==> src/rtl/sound_sequencer.sv <==
// Fixed-priority sound effect sequencer: plays a four-note melody per request id onto one tone generator.
// Latency: request to first note is 2 clk edges from IDLE; all outputs registered. No backpressure: requests merge into pending bits.
// Optional SOUND_PREEMPT_EN: a higher-priority pending id restarts playback immediately.
module sound_sequencer #(
    parameter int NOTE_TICKS = 6,
    parameter int GAP_TICKS  = 1
) (
    input  logic       clk,
    input  logic       resetN,
    input  logic       enableSound,
    input  logic       tick,
    input  logic [3:0] req,
    output logic       enable_out,
    output logic [3:0] tone,
    output logic       busy,
    output logic [1:0] active_id,
    output logic       done
);

    localparam logic [7:0] NOTE_T = 8'(NOTE_TICKS);
    localparam logic [7:0] GAP_T  = 8'(GAP_TICKS);
    localparam logic [3:0] REST   = 4'hF;

    typedef enum logic [1:0] {
        IDLE = 2'd0,
        PLAY = 2'd1,
        GAP  = 2'd2
    } state_t;

    state_t     state, state_nxt;
    logic [3:0] pending, pending_nxt;
    logic [1:0] note_idx, note_idx_nxt;
    logic [7:0] tick_cnt, tick_cnt_nxt;
    logic       enable_nxt;
    logic [3:0] tone_nxt;
    logic       busy_nxt;
    logic [1:0] id_nxt;
    logic       done_nxt;

    logic       top_vld;
    logic [1:0] top_id;
    logic       preempt;
    logic       start;
    logic       next_note;
    logic [1:0] idx_inc;
    logic [3:0] start_note;
    logic [3:0] cont_note;

    function automatic logic [3:0] melody(input logic [1:0] id, input logic [1:0] idx);
        logic [3:0] n;
        case ({id, idx})
            4'h0: n = 4'h0;
            4'h1: n = 4'h2;
            4'h2: n = 4'h4;
            4'h3: n = 4'hF;
            4'h4: n = 4'h7;
            4'h5: n = 4'h9;
            4'h6: n = 4'hB;
            4'h7: n = 4'hC;
            4'h8: n = 4'h7;
            4'h9: n = 4'h5;
            4'hA: n = 4'h3;
            4'hB: n = 4'h0;
            4'hC: n = 4'h0;
            4'hD: n = 4'h4;
            4'hE: n = 4'h7;
            default: n = 4'hC;
        endcase
        return n;
    endfunction

    // Highest set pending bit wins; id3 (win) has top priority.
    always_comb begin
        top_vld = |pending;
        top_id  = 2'd0;
        if (pending[3])      top_id = 2'd3;
        else if (pending[2]) top_id = 2'd2;
        else if (pending[1]) top_id = 2'd1;
    end

`ifdef SOUND_PREEMPT_EN
    assign preempt = (state != IDLE) && top_vld && (top_id > active_id);
`else
    assign preempt = 1'b0;
`endif

    assign idx_inc    = note_idx + 2'd1;
    assign start_note = melody(top_id, 2'd0);
    assign cont_note  = melody(active_id, idx_inc);

    always_comb begin
        state_nxt    = state;
        pending_nxt  = pending;
        note_idx_nxt = note_idx;
        tick_cnt_nxt = tick_cnt;
        enable_nxt   = enable_out;
        tone_nxt     = tone;
        busy_nxt     = busy;
        id_nxt       = active_id;
        done_nxt     = 1'b0;
        start        = 1'b0;
        next_note    = 1'b0;

        case (state)
            IDLE: start = top_vld;
            PLAY: begin
                if (preempt) begin
                    start = 1'b1;
                end else if (tick) begin
                    if (tick_cnt + 8'd1 == NOTE_T) begin
                        tick_cnt_nxt = '0;
                        if (note_idx == 2'd3) begin
                            state_nxt  = IDLE;
                            enable_nxt = 1'b0;
                            tone_nxt   = '0;
                            busy_nxt   = 1'b0;
                            done_nxt   = 1'b1;
                        end else if (GAP_T != 8'd0) begin
                            state_nxt  = GAP;
                            enable_nxt = 1'b0;
                            tone_nxt   = REST;
                        end else begin
                            next_note = 1'b1;
                        end
                    end else begin
                        tick_cnt_nxt = tick_cnt + 8'd1;
                    end
                end
            end
            GAP: begin
                if (preempt) begin
                    start = 1'b1;
                end else if (tick) begin
                    if (tick_cnt + 8'd1 == GAP_T) next_note = 1'b1;
                    else                          tick_cnt_nxt = tick_cnt + 8'd1;
                end
            end
            default: state_nxt = IDLE;
        endcase

        if (next_note) begin
            state_nxt    = PLAY;
            note_idx_nxt = idx_inc;
            tick_cnt_nxt = '0;
            enable_nxt   = (cont_note != REST);
            tone_nxt     = cont_note;
        end

        if (start) begin
            state_nxt    = PLAY;
            id_nxt       = top_id;
            pending_nxt  = pending & ~(4'b0001 << top_id);
            note_idx_nxt = '0;
            tick_cnt_nxt = '0;
            busy_nxt     = 1'b1;
            enable_nxt   = (start_note != REST);
            tone_nxt     = start_note;
        end

        // A new request for the id just dequeued re-arms its bit for a replay.
        pending_nxt = pending_nxt | req;

        if (!enableSound) begin
            state_nxt    = IDLE;
            pending_nxt  = '0;
            note_idx_nxt = '0;
            tick_cnt_nxt = '0;
            enable_nxt   = 1'b0;
            tone_nxt     = '0;
            busy_nxt     = 1'b0;
            id_nxt       = '0;
            done_nxt     = 1'b0;
        end
    end

    always_ff @(posedge clk) begin
        if (!resetN) begin
            state      <= IDLE;
            pending    <= '0;
            note_idx   <= '0;
            tick_cnt   <= '0;
            enable_out <= 1'b0;
            tone       <= '0;
            busy       <= 1'b0;
            active_id  <= '0;
            done       <= 1'b0;
        end else begin
            state      <= state_nxt;
            pending    <= pending_nxt;
            note_idx   <= note_idx_nxt;
            tick_cnt   <= tick_cnt_nxt;
            enable_out <= enable_nxt;
            tone       <= tone_nxt;
            busy       <= busy_nxt;
            active_id  <= id_nxt;
            done       <= done_nxt;
        end
    end

endmodule
==> config.mk <==
export PLATFORM = ihp-sg13g2
export DESIGN_NAME = sound_sequencer
export DESIGN_NICKNAME = d
export VERILOG_FILES = /design/src/rtl/sound_sequencer.sv
export SDC_FILE = /design/constraint.sdc
export NUM_CORES = 1
export LEC_CHECK = 0
export ABC_AREA = 1
export BUFFER_PORTS_ARGS = -buffer_cell sg13g2_buf_4
export CAP_MARGIN = 5
export CORE_MARGIN = 17
export CORE_UTILIZATION = 30
export DETAILED_ROUTE_END_ITERATION = 10
export GPL_TIMING_DRIVEN = 0
export HOLD_SLACK_MARGIN = 0.03
export SLEW_MARGIN = 5
export SYNTH_ARGS = -nofsm -noshare
export SYNTH_HDL_FRONTEND = slang
export SYNTH_SLANG_ARGS = --single-unit
==> constraint.sdc <==
create_clock -name clk -period 1.7 [get_ports clk]
set_clock_uncertainty 0.05 [all_clocks]
set_input_delay 0.085 -clock clk [delete_from_list [all_inputs] [get_ports clk]]
set_output_delay 0.085 -clock clk [all_outputs]
set_load 0.01 [all_outputs]
==> reports/results.ini, run 1 <==
[run_status]
outcome = finished clean

[clock_network]
cts_tree = done
cts_htree_levels = 2
root_buffer = buf_4
cts_made_buffers = 5
clockBufferDepth = 2
cts.sinks = 25
cts.clk_slew.worst_paths_ns = 0.05
clk_latency_ns = 0.19

[global_routing]
grt_pass1_vias = 1311
grt_max_degree = 9
grt_overflow = 0
grt_first_pass_wirelength_um = 7240
antenna_found_initial = 0
track_usage = 0.0391

[synth]
syn_area_um2 = 2680
synth_cells = 195
synth.distinct_cells = 25
synth_xor_area_frac = 0.0108
yosys_register_bits = 25
synth_area_per_cell_um2 = 13.7
synth-simple-area-share = 0.337
yosys_warnings = 1
yosysSeqAreaShare = 0.457
synthMuxAreaShare = 0
synth_comb_area_leader = simple AND/OR/NAND/NOR gates
synth_compound_area_frac = 0.129

[final_layout]
final_nets = 269
layout_commonest_cell = nand2_1
syn2layout_area_growth_pct = 25.7
drive_gt1_frac = 0.176
final_util = 0.395
final.fill_count = 559
antenna_cells = 0
final_cell_area_um2 = 3370
final_cell_mix = nand2_1, tiehi, inv_1

[hold_path]
min_from = resetN
min_path_cells = 4
hold_end = state[0]$_SDFFE_PN0P_
hp-class = in -> reg

[power]
clock_power_share = 0.208
p_sw_frac = 0.169
fin_total_pwr_mw = 1.18
p_seq_frac = 0.701
power.internal_mw = 0.976
ir_drop_v = 0.00268
combinationalPowerShare = 0.092
powerDensity_nw_per_um2 = 349
p_leak_nw = 333
p_switching_mw = 0.199

[setup_path]
cp_common_cell = nand2_2
critPathCaptureType = register
cp_max_fo = 8
r2r-end = tone[0]$_SDFFE_PN0P_
worstPathRequired_ns = 1.73
rrSetupSlack_ns = 0.13
cp_slowest_stage_delay_ns = 0.21
worstSetupStartpointType = register
arrival_ns = 1.59
r2r_cells = 14
crit_chain = nand2_2, nor2_2, nand3_1, nand2_1, nor2b_2, nand2_2, nor2_2, nand4_1, buf_4, buf_4, nand2_2, nand2_2, nor2_1, nor2_1
crit_type = reg -> reg
r2r-start = tick_cnt[0]$_SDFFE_PP0P_
cp_slowest_cell = dfrbpq_2

[timing]
fin_setup_tns_ns = 0
fin_crit_sh = 0.921
slew_violations = 0
drv_fanout = 0
setup_viol = 0
maxSlewHeadroom = 0.887
fin_crit_ns = 1.57
timing.hold.ws_ns = 0.123
fmax_mhz = 639
worstMarginPinSlew_ns = 0.283
finalHoldViolations = 0
rsz0062_at_grt = true

[drt]
first_pass_iters = 4
vias = 1366
ant_nets = 0
route.detailed.drc = 0
routed_wl_um = 4480
dr.first_iter.drc_count = 67
wl_per_cell_um = 17.1
viasPerCell = 5.21

[floorplan]
fp.dieW_um = 129
start_util = 0.314
fp.dieArea_um2 = 16500
rows = 24
taps = 0
die_h_um = 129
core_um2 = 8530
ios = 17

[placement]
place_hpwl_um = 3430
place.gp.congestion = 0.482
portBuffers = 16
place_area_um2 = 3120

[flow_run]
drv_cap = 0

## power groups by stage
| stage | sequential, mW | clock, mW | combinational, mW |
|---|---|---|---|
| 6_report | 0.823 | 0.244 | 0.108 |
| 5_1_grt | 0.823 | 0.282 | 0.122 |
| 4_1_cts | 0.822 | 0.262 | 0.108 |
| 3_5_place_dp | 0.834 | 0 | 0.102 |
| 3_3_place_gp | 0.834 | 0 | 0.100 |
| 2_1_floorplan | 0.834 | 0 | 0.0610 |
## cell families (layout without fill, tap and decap cells)
| group | Yosys count | in the layout |
|---|---|---|
| XOR/XNOR | 2 | 2 |
| buffers and inverters | 28 | 71 |
| other | 1 | 25 |
| flip-flops | 25 | 25 |
| AND/OR/NAND/NOR | 102 | 102 |
| AO/OA/AOI/OAI | 37 | 37 |
## metrics by stage
stage	worst slack [ns]	std cells
after floorplan	0.298	219
after global placement	0.0666	235
after detailed placement	-0.00618	239
after CTS	0.0112	254
after global routing	-0.0159	262
final	0.134	262
## flip-flops by register name, summed over array words and instances, names as in the netlist
signal      cells
state           2
active_id       2
tone            4
pending         4
note_idx        2
tick_cnt        8
busy            1
done            1
enable_out      1
## layer usage
metal,vias to the layer above,GRT usage,routed length [um]
Metal5,-,0,0
Metal4,0,0,40
Metal1,776,-,-
Metal2,582,0.0944,2500
Metal3,8,0.0654,1940
## layout make-up
class	instances	area, um2	share of cell area
clock buffer	5	72.6	0.0216
sequential	25	1230	0.365
buffer	3	29.0	0.00862
inverter	25	143	0.0426
clock inverter	3	16.3	0.00485
tie	25	181	0.0539
timing repair buffer	35	415	0.123
multi-input combinational	141	1280	0.380
## critical path: cells and delay by family (launching register included)
| kind | cells | cell delay [ns] |
|---|---|---|
| flops | 1 | 0.21 |
| simple gates | 12 | 0.98 |
| buf+inv | 2 | 0.20 |
## synthesized netlist by cell type (all sizes together)
library cell	n	area share
nor4	2	0.012
tiehi	1	0.0027
dfrbpq	25	0.46
xnor2	2	0.011
nor2	24	0.070
or4	1	0.0054
nand3	14	0.047
nor3	8	0.030
nand3b	1	0.0047
nor2b	5	0.018
o21ai	13	0.044
nand2	38	0.11
a21oi	22	0.074
inv	25	0.052
nand4	7	0.028
a221oi	2	0.011
nand2b	2	0.0068
buf	3	0.011
## how the worst max path moves through the flow
stage,from,to
2_1_floorplan,tick_cnt[1]$_SDFFE_PP0P_,tone[0]$_SDFFE_PN0P_
3_3_place_gp,tick_cnt[1]$_SDFFE_PP0P_,tone[0]$_SDFFE_PN0P_
3_5_place_dp,tick_cnt[1]$_SDFFE_PP0P_,tone[0]$_SDFFE_PN0P_
4_1_cts,tick_cnt[1]$_SDFFE_PP0P_,tone[0]$_SDFFE_PN0P_
5_1_grt,tick_cnt[0]$_SDFFE_PP0P_,tone[0]$_SDFFE_PN0P_
6_report,tick_cnt[0]$_SDFFE_PP0P_,tone[0]$_SDFFE_PN0P_
## repair_timing
item | 4_1_cts | 5_1_grt
endpoints found under the hold margin | 4 | 0
setup buffers | 3 | 8
hold buffers | 4 | 0
endpoints found under the setup margin | 3 | 15
resized for setup | 0 | 8
pin swaps | 1 | 7
Power figures use the tool's default switching activity.
==> run 2: changes to the inputs <==
--- a/config.mk
+++ b/config.mk
@@ -9,7 +9,7 @@
 export BUFFER_PORTS_ARGS = -buffer_cell sg13g2_buf_4
 export CAP_MARGIN = 5
 export CORE_MARGIN = 17
-export CORE_UTILIZATION = 30
+export CORE_UTILIZATION = 35
 export DETAILED_ROUTE_END_ITERATION = 10
 export GPL_TIMING_DRIVEN = 0
 export HOLD_SLACK_MARGIN = 0.03
==> run 2 against run 1 <==
  * Power shrank 0.39%
  * Cell count is the same
  * Maximum frequency grew 1.7%
  * Global-route usage grew 0.47 points
  * Count of clock-buffer cells in the layout is the same
  * Largest power group unchanged
==> reports/results.ini, run 2 (synthesized netlist as in run 1, its figures left out) <==
[power]
powerDensity_nw_per_um2 = 347
clock_power_share = 0.205
power.internal_mw = 0.976
p_sw_frac = 0.166
combinationalPowerShare = 0.091
p_switching_mw = 0.194
ir_drop_v = 0.00382
p_leak_nw = 249
p_seq_frac = 0.703

[floorplan]
start_util = 0.371
fp.dieArea_um2 = 14800
rows = 22
fp.dieW_um = 122
core_um2 = 7220
ios = 17
die_h_um = 122
taps = 0

[final_layout]
final_cell_mix = nand2_1, tiehi, inv_1, buf_4, a21oi_1
layout_commonest_cell = nand2_1
syn2layout_area_growth_pct = 25.8
antenna_cells = 0
drive_gt1_frac = 0.183
top_register = tick_cnt
largest_reg_flops = 8
final_util = 0.467
final_nets = 269
final.fill_count = 475
top_regs = tick_cnt: 8 flops, pending: 4 flops, tone: 4 flops
finalNonFillerCells = 262

[timing]
maxSlewHeadroom = 0.884
fmax_mhz = 649
timing.hold.ws_ns = 0.126
worstMarginPinSlew_ns = 0.291
drv_fanout = 0
setup_viol = 0
fin_setup_tns_ns = 0
rsz0062_at_grt = false
slew_violations = 0
fin_crit_sh = 0.906
finalHoldViolations = 0
fin_crit_ns = 1.54

[hold_path]
min_from = resetN
hp-class = in -> reg
min_path_cells = 4

[setup_path]
crit_type = reg -> reg
worstPathRequired_ns = 1.72
endpoint = tone[0]$_SDFFE_PN0P_
r2r-end = tone[0]$_SDFFE_PN0P_
cp_max_fo = 4
critPathCaptureType = register
arrival_ns = 1.56
rrSetupSlack_ns = 0.16
r2r_cells = 13
r2r-start = tick_cnt[0]$_SDFFE_PP0P_
worstSetupStartpointType = register
startpoint = tick_cnt[0]$_SDFFE_PP0P_

[drt]
metal2_length_um = 2480
vias = 1369
first_pass_iters = 4
route.detailed.drc = 0
viasPerCell = 5.23
wl_metal3_um = 1960
routed_wl_um = 4460
wl_per_cell_um = 17.0
wl_metal4_um = 16
ant_nets = 0
dr.first_iter.drc_count = 27

[clock_network]
cts_tree = done
clk_latency_ns = 0.19
cts.sinks = 25
cts_htree_levels = 2
cts.clk_slew.worst_paths_ns = 0.05
root_buffer = buf_4
cts_made_buffers = 5
clockBufferDepth = 2

[global_routing]
grt_overflow = 0
track_usage = 0.0438
grt_max_degree = 9
grt_first_pass_wirelength_um = 7440
antenna_found_initial = 0
grt_pass1_vias = 1358

[placement]
portBuffers = 16
place_hpwl_um = 3350
dp_cells = 239
place.gp.congestion = 0.467

[run_status]
outcome = finished clean

[flow_run]
drv_cap = 0

==> run 2: cell count changes in the layout (fill, tap and decap cells not counted) <==
cell / previous run / this run
dfrbpq_1: 22 / 21
inv_2: 4 / 5
dfrbpq_2: 3 / 4
inv_1: 24 / 23
==> run 2: power by group through the flow <==
stage | registers (mW) | clock network (mW) | logic (mW)
6_report | 0.823 | 0.240 | 0.107
5_1_grt | 0.824 | 0.277 | 0.122
4_1_cts | 0.823 | 0.254 | 0.108
3_5_place_dp | 0.834 | 0 | 0.101
3_3_place_gp | 0.834 | 0 | 0.0995
2_1_floorplan | 0.834 | 0 | 0.0610
==> run 2: cell type report <==
| class | count | area [um2] | area share |
|---|---|---|---|
| clock buffers | 5 | 72.6 | 0.0215 |
| repair buffers | 35 | 415 | 0.123 |
| tie cells | 25 | 181 | 0.0538 |
| flip-flops and latches | 25 | 1230 | 0.365 |
| plain buffers | 3 | 29.0 | 0.00861 |
| multi-input cells | 141 | 1280 | 0.379 |
| clock inverters | 3 | 16.3 | 0.00484 |
| inverters | 25 | 145 | 0.0431 |
==> run 2: worst max-delay path, stage by stage, from the launching register on <==
cell	delay (ns)
dfrbpq_2	0.20
nand2_2	0.08
nor2_2	0.08
nand3_1	0.10
nand2_1	0.09
nor2b_2	0.13
nand2_2	0.05
nor2_2	0.09
buf_1	0.11
buf_1	0.11
nand4_1	0.11
a21oi_1	0.11
nor2_1	0.06
nor2_1	0.05
==> run 2: how the worst min path moves through the flow <==
stage,to
global route,state[0]$_SDFFE_PN0P_
finish,state[0]$_SDFFE_PN0P_
global placement,pending[3]$_SDFF_PN0_
floorplan,pending[1]$_SDFF_PN0_
CTS,note_idx[0]$_SDFFE_PP0P_
detailed placement,pending[3]$_SDFF_PN0_
==> run 2: per-layer routing <==
metal   part of all wire  global-route usage
Metal3              0.44              0.0726
Metal2              0.56               0.107
Metal5                 0                   0
Metal4            0.0036                   0
==> run 2: through the flow <==
step | power (mW) | area, um2 | setup slack [ns]
finish | 1.17 | 3370 | 0.160
global route | 1.22 | 3370 | 0.0159
CTS | 1.18 | 3290 | 0.00753
detailed placement | 0.936 | 3120 | -0.0228
global placement | 0.933 | 3090 | 0.0677
floorplan | 0.895 | 2850 | 0.298
==> run 2: timing repair <==
item	4_1_cts	5_1_grt
gates resized for setup	0	10
endpoints found under the setup margin	6	16
setup buffers	3	8
endpoints found under the hold margin	4	0
hold buffers	4	0
pin swaps	1	5
==> run 3: changes to the inputs <==
--- a/config.mk
+++ b/config.mk
@@ -13,7 +13,7 @@
 export DETAILED_ROUTE_END_ITERATION = 10
 export GPL_TIMING_DRIVEN = 0
 export HOLD_SLACK_MARGIN = 0.03
-export SLEW_MARGIN = 5
+export REMOVE_ABC_BUFFERS = 1
 export SYNTH_ARGS = -nofsm -noshare
 export SYNTH_HDL_FRONTEND = slang
 export SYNTH_SLANG_ARGS = --single-unit
==> run 3 against run 2 <==
  * Utilization is 0.18 points higher
  * Largest cell class unchanged
  * Sequential share of layout area is 0.24 points lower
  * Cell area is 0.38% higher
  * First-iteration DRC count is 70% higher
  * Non-clock buffer count is 3 higher
  * Count of clock-buffer cells in the layout stayed put
  * Via count is 3.1% higher
  * Combinational power is 6% higher
  * Wire length is 1.3% higher
  * Sequential power hardly changed
  * Cell count is 1.1% higher
==> reports/results.ini, run 3 (synthesized netlist as in run 1, its figures left out) <==
[drt]
vias = 1412
wl_metal3_um = 1980
wl_per_cell_um = 17.0
first_pass_iters = 4
metal2_length_um = 2340
viasPerCell = 5.33
route.detailed.drc = 0
dr.first_iter.drc_count = 46
routed_wl_um = 4510
ant_nets = 0
wl_metal4_um = 181

[setup_path]
worstPathRequired_ns = 1.73
r2r_cells = 14
rrSetupSlack_ns = 0.14
cp_slowest_stage_delay_ns = 0.22
endpoint = tone[3]$_SDFFE_PN0P_
critPathCaptureType = register
crit_type = reg -> reg
cp.depth = 14
cp_slowest_cell = dfrbpq_2
cpLargestDelayFamily = simple AND/OR/NAND/NOR gates
r2r-end = tone[3]$_SDFFE_PN0P_
arrival_ns = 1.59
path_buf_inv = 1
cp_max_fo = 7
cp_common_cell = nor2_2
startpoint = tick_cnt[0]$_SDFFE_PP0P_
r2r-start = tick_cnt[0]$_SDFFE_PP0P_
worstSetupStartpointType = register
crit_chain = nand2_2, nor2_2, nand3_1, nand2_1, nor2b_2, nand2_2, nor2_2, nand2_2, nor2_2, nor2_2, buf_1, nand3b_1, nand2_1, nor2b_1

[timing]
worstMarginPinSlew_ns = 0.274
fin_setup_tns_ns = 0
slew_violations = 0
fin_crit_sh = 0.917
rsz0062_at_grt = true
setup_viol = 0
drv_fanout = 0
fin_crit_ns = 1.56
fmax_mhz = 641
maxSlewHeadroom = 0.891
finalHoldViolations = 0

[final_layout]
antenna_cells = 0
drive_gt1_frac = 0.166
largest_reg_flops = 8
top_regs = tick_cnt: 8 flops, pending: 4 flops, tone: 4 flops
final_nets = 272
layout_commonest_cell = nand2_1
top_register = tick_cnt
finalNonFillerCells = 265
final_cell_mix = nand2_1, tiehi, inv_1
syn2layout_area_growth_pct = 26.3

[floorplan]
ios = 17
rows = 22
taps = 0
start_util = 0.371
fp.dieW_um = 122
fp.dieArea_um2 = 14800
die_h_um = 122
core_um2 = 7220

[power]
ir_drop_v = 0.00254
powerDensity_nw_per_um2 = 348
p_leak_nw = 251

[run_status]
outcome = finished clean

[clock_network]
cts.clk_slew.worst_paths_ns = 0.05
cts_made_buffers = 5
cts.sinks = 25
root_buffer = buf_4
clockBufferDepth = 2
cts_tree = done
cts_htree_levels = 2
clk_latency_ns = 0.19

[global_routing]
antenna_found_initial = 0
grt_first_pass_wirelength_um = 7260
grt_pass1_vias = 1349
grt_max_degree = 9
track_usage = 0.0438
grt_overflow = 0

[flow_run]
drv_cap = 0

[placement]
dp_cells = 237
portBuffers = 16
place.gp.congestion = 0.491
place_hpwl_um = 3330

[hold_path]
hp-class = in -> reg

-- run 3: area by class of cell --
type / count / area (um2)
fill: 454 / 3840
multi-input combinational: 141 / 1280
sequential: 25 / 1230
timing repair buffer: 41 / 463
tie: 25 / 181
inverter: 25 / 143
clock buffer: 5 / 72.6
clock inverter: 3 / 16.3
-- run 3: worst min-delay path, delay by kind of cell --
family	cells	cell delay, ns
buf+inv	2	0.17
simple gates	1	0.05
compound gates	1	0.04
-- run 3: power by group --
group	total [mW]	internal [mW]	switching, mW
registers	0.823	0.815	0.00832
logic	0.113	0.0506	0.0628
clock network	0.242	0.114	0.127
total	1.18	0.980	0.198
-- run 3: how the worst min path moves through the flow --
stage | start | end | slack (ns) | cells after the start
3_5_place_dp | req[3] | pending[3]$_SDFF_PN0_ | 0.20 | 3
5_1_grt | resetN | done$_SDFF_PN0_ | 0.15 | 4
4_1_cts | resetN | state[0]$_SDFFE_PN0P_ | 0.13 | 4
6_report | resetN | state[0]$_SDFFE_PN0P_ | 0.13 | 4
3_3_place_gp | req[1] | pending[1]$_SDFF_PN0_ | 0.19 | 3
2_1_floorplan | req[1] | pending[1]$_SDFF_PN0_ | 0.13 | 2
-- run 3: per-stage QoR --
stage	utilization	total power [mW]	setup slack (ns)	area, um2	hold slack [ns]
floorplan	-	0.895	0.169	2830	0.130
global placement	0.423	0.933	-0.112	3060	0.195
detailed placement	0.428	0.936	0.0388	3090	0.198
CTS	0.452	1.19	0.0216	3270	0.130
global route	0.468	1.22	-0.0222	3380	0.152
finish	0.468	1.18	0.141	3380	0.128
-- run 3: timing repair --
action	4_1_cts	5_1_grt
setup buffers	0	15
resized for setup	1	5
hold buffers	5	0
endpoints found under the hold margin	5	0
endpoints found under the setup margin	1	15
pin swaps	0	5
-- run 3: routing by layer --
metal / vias up / share of wire / global-route usage
Metal1: 785 / - / -
Metal3: 41 / 0.44 / 0.0759
Metal4: 2 / 0.040 / 0.00129
Metal2: 584 / 0.52 / 0.101
Metal5: - / 0.0020 / 0
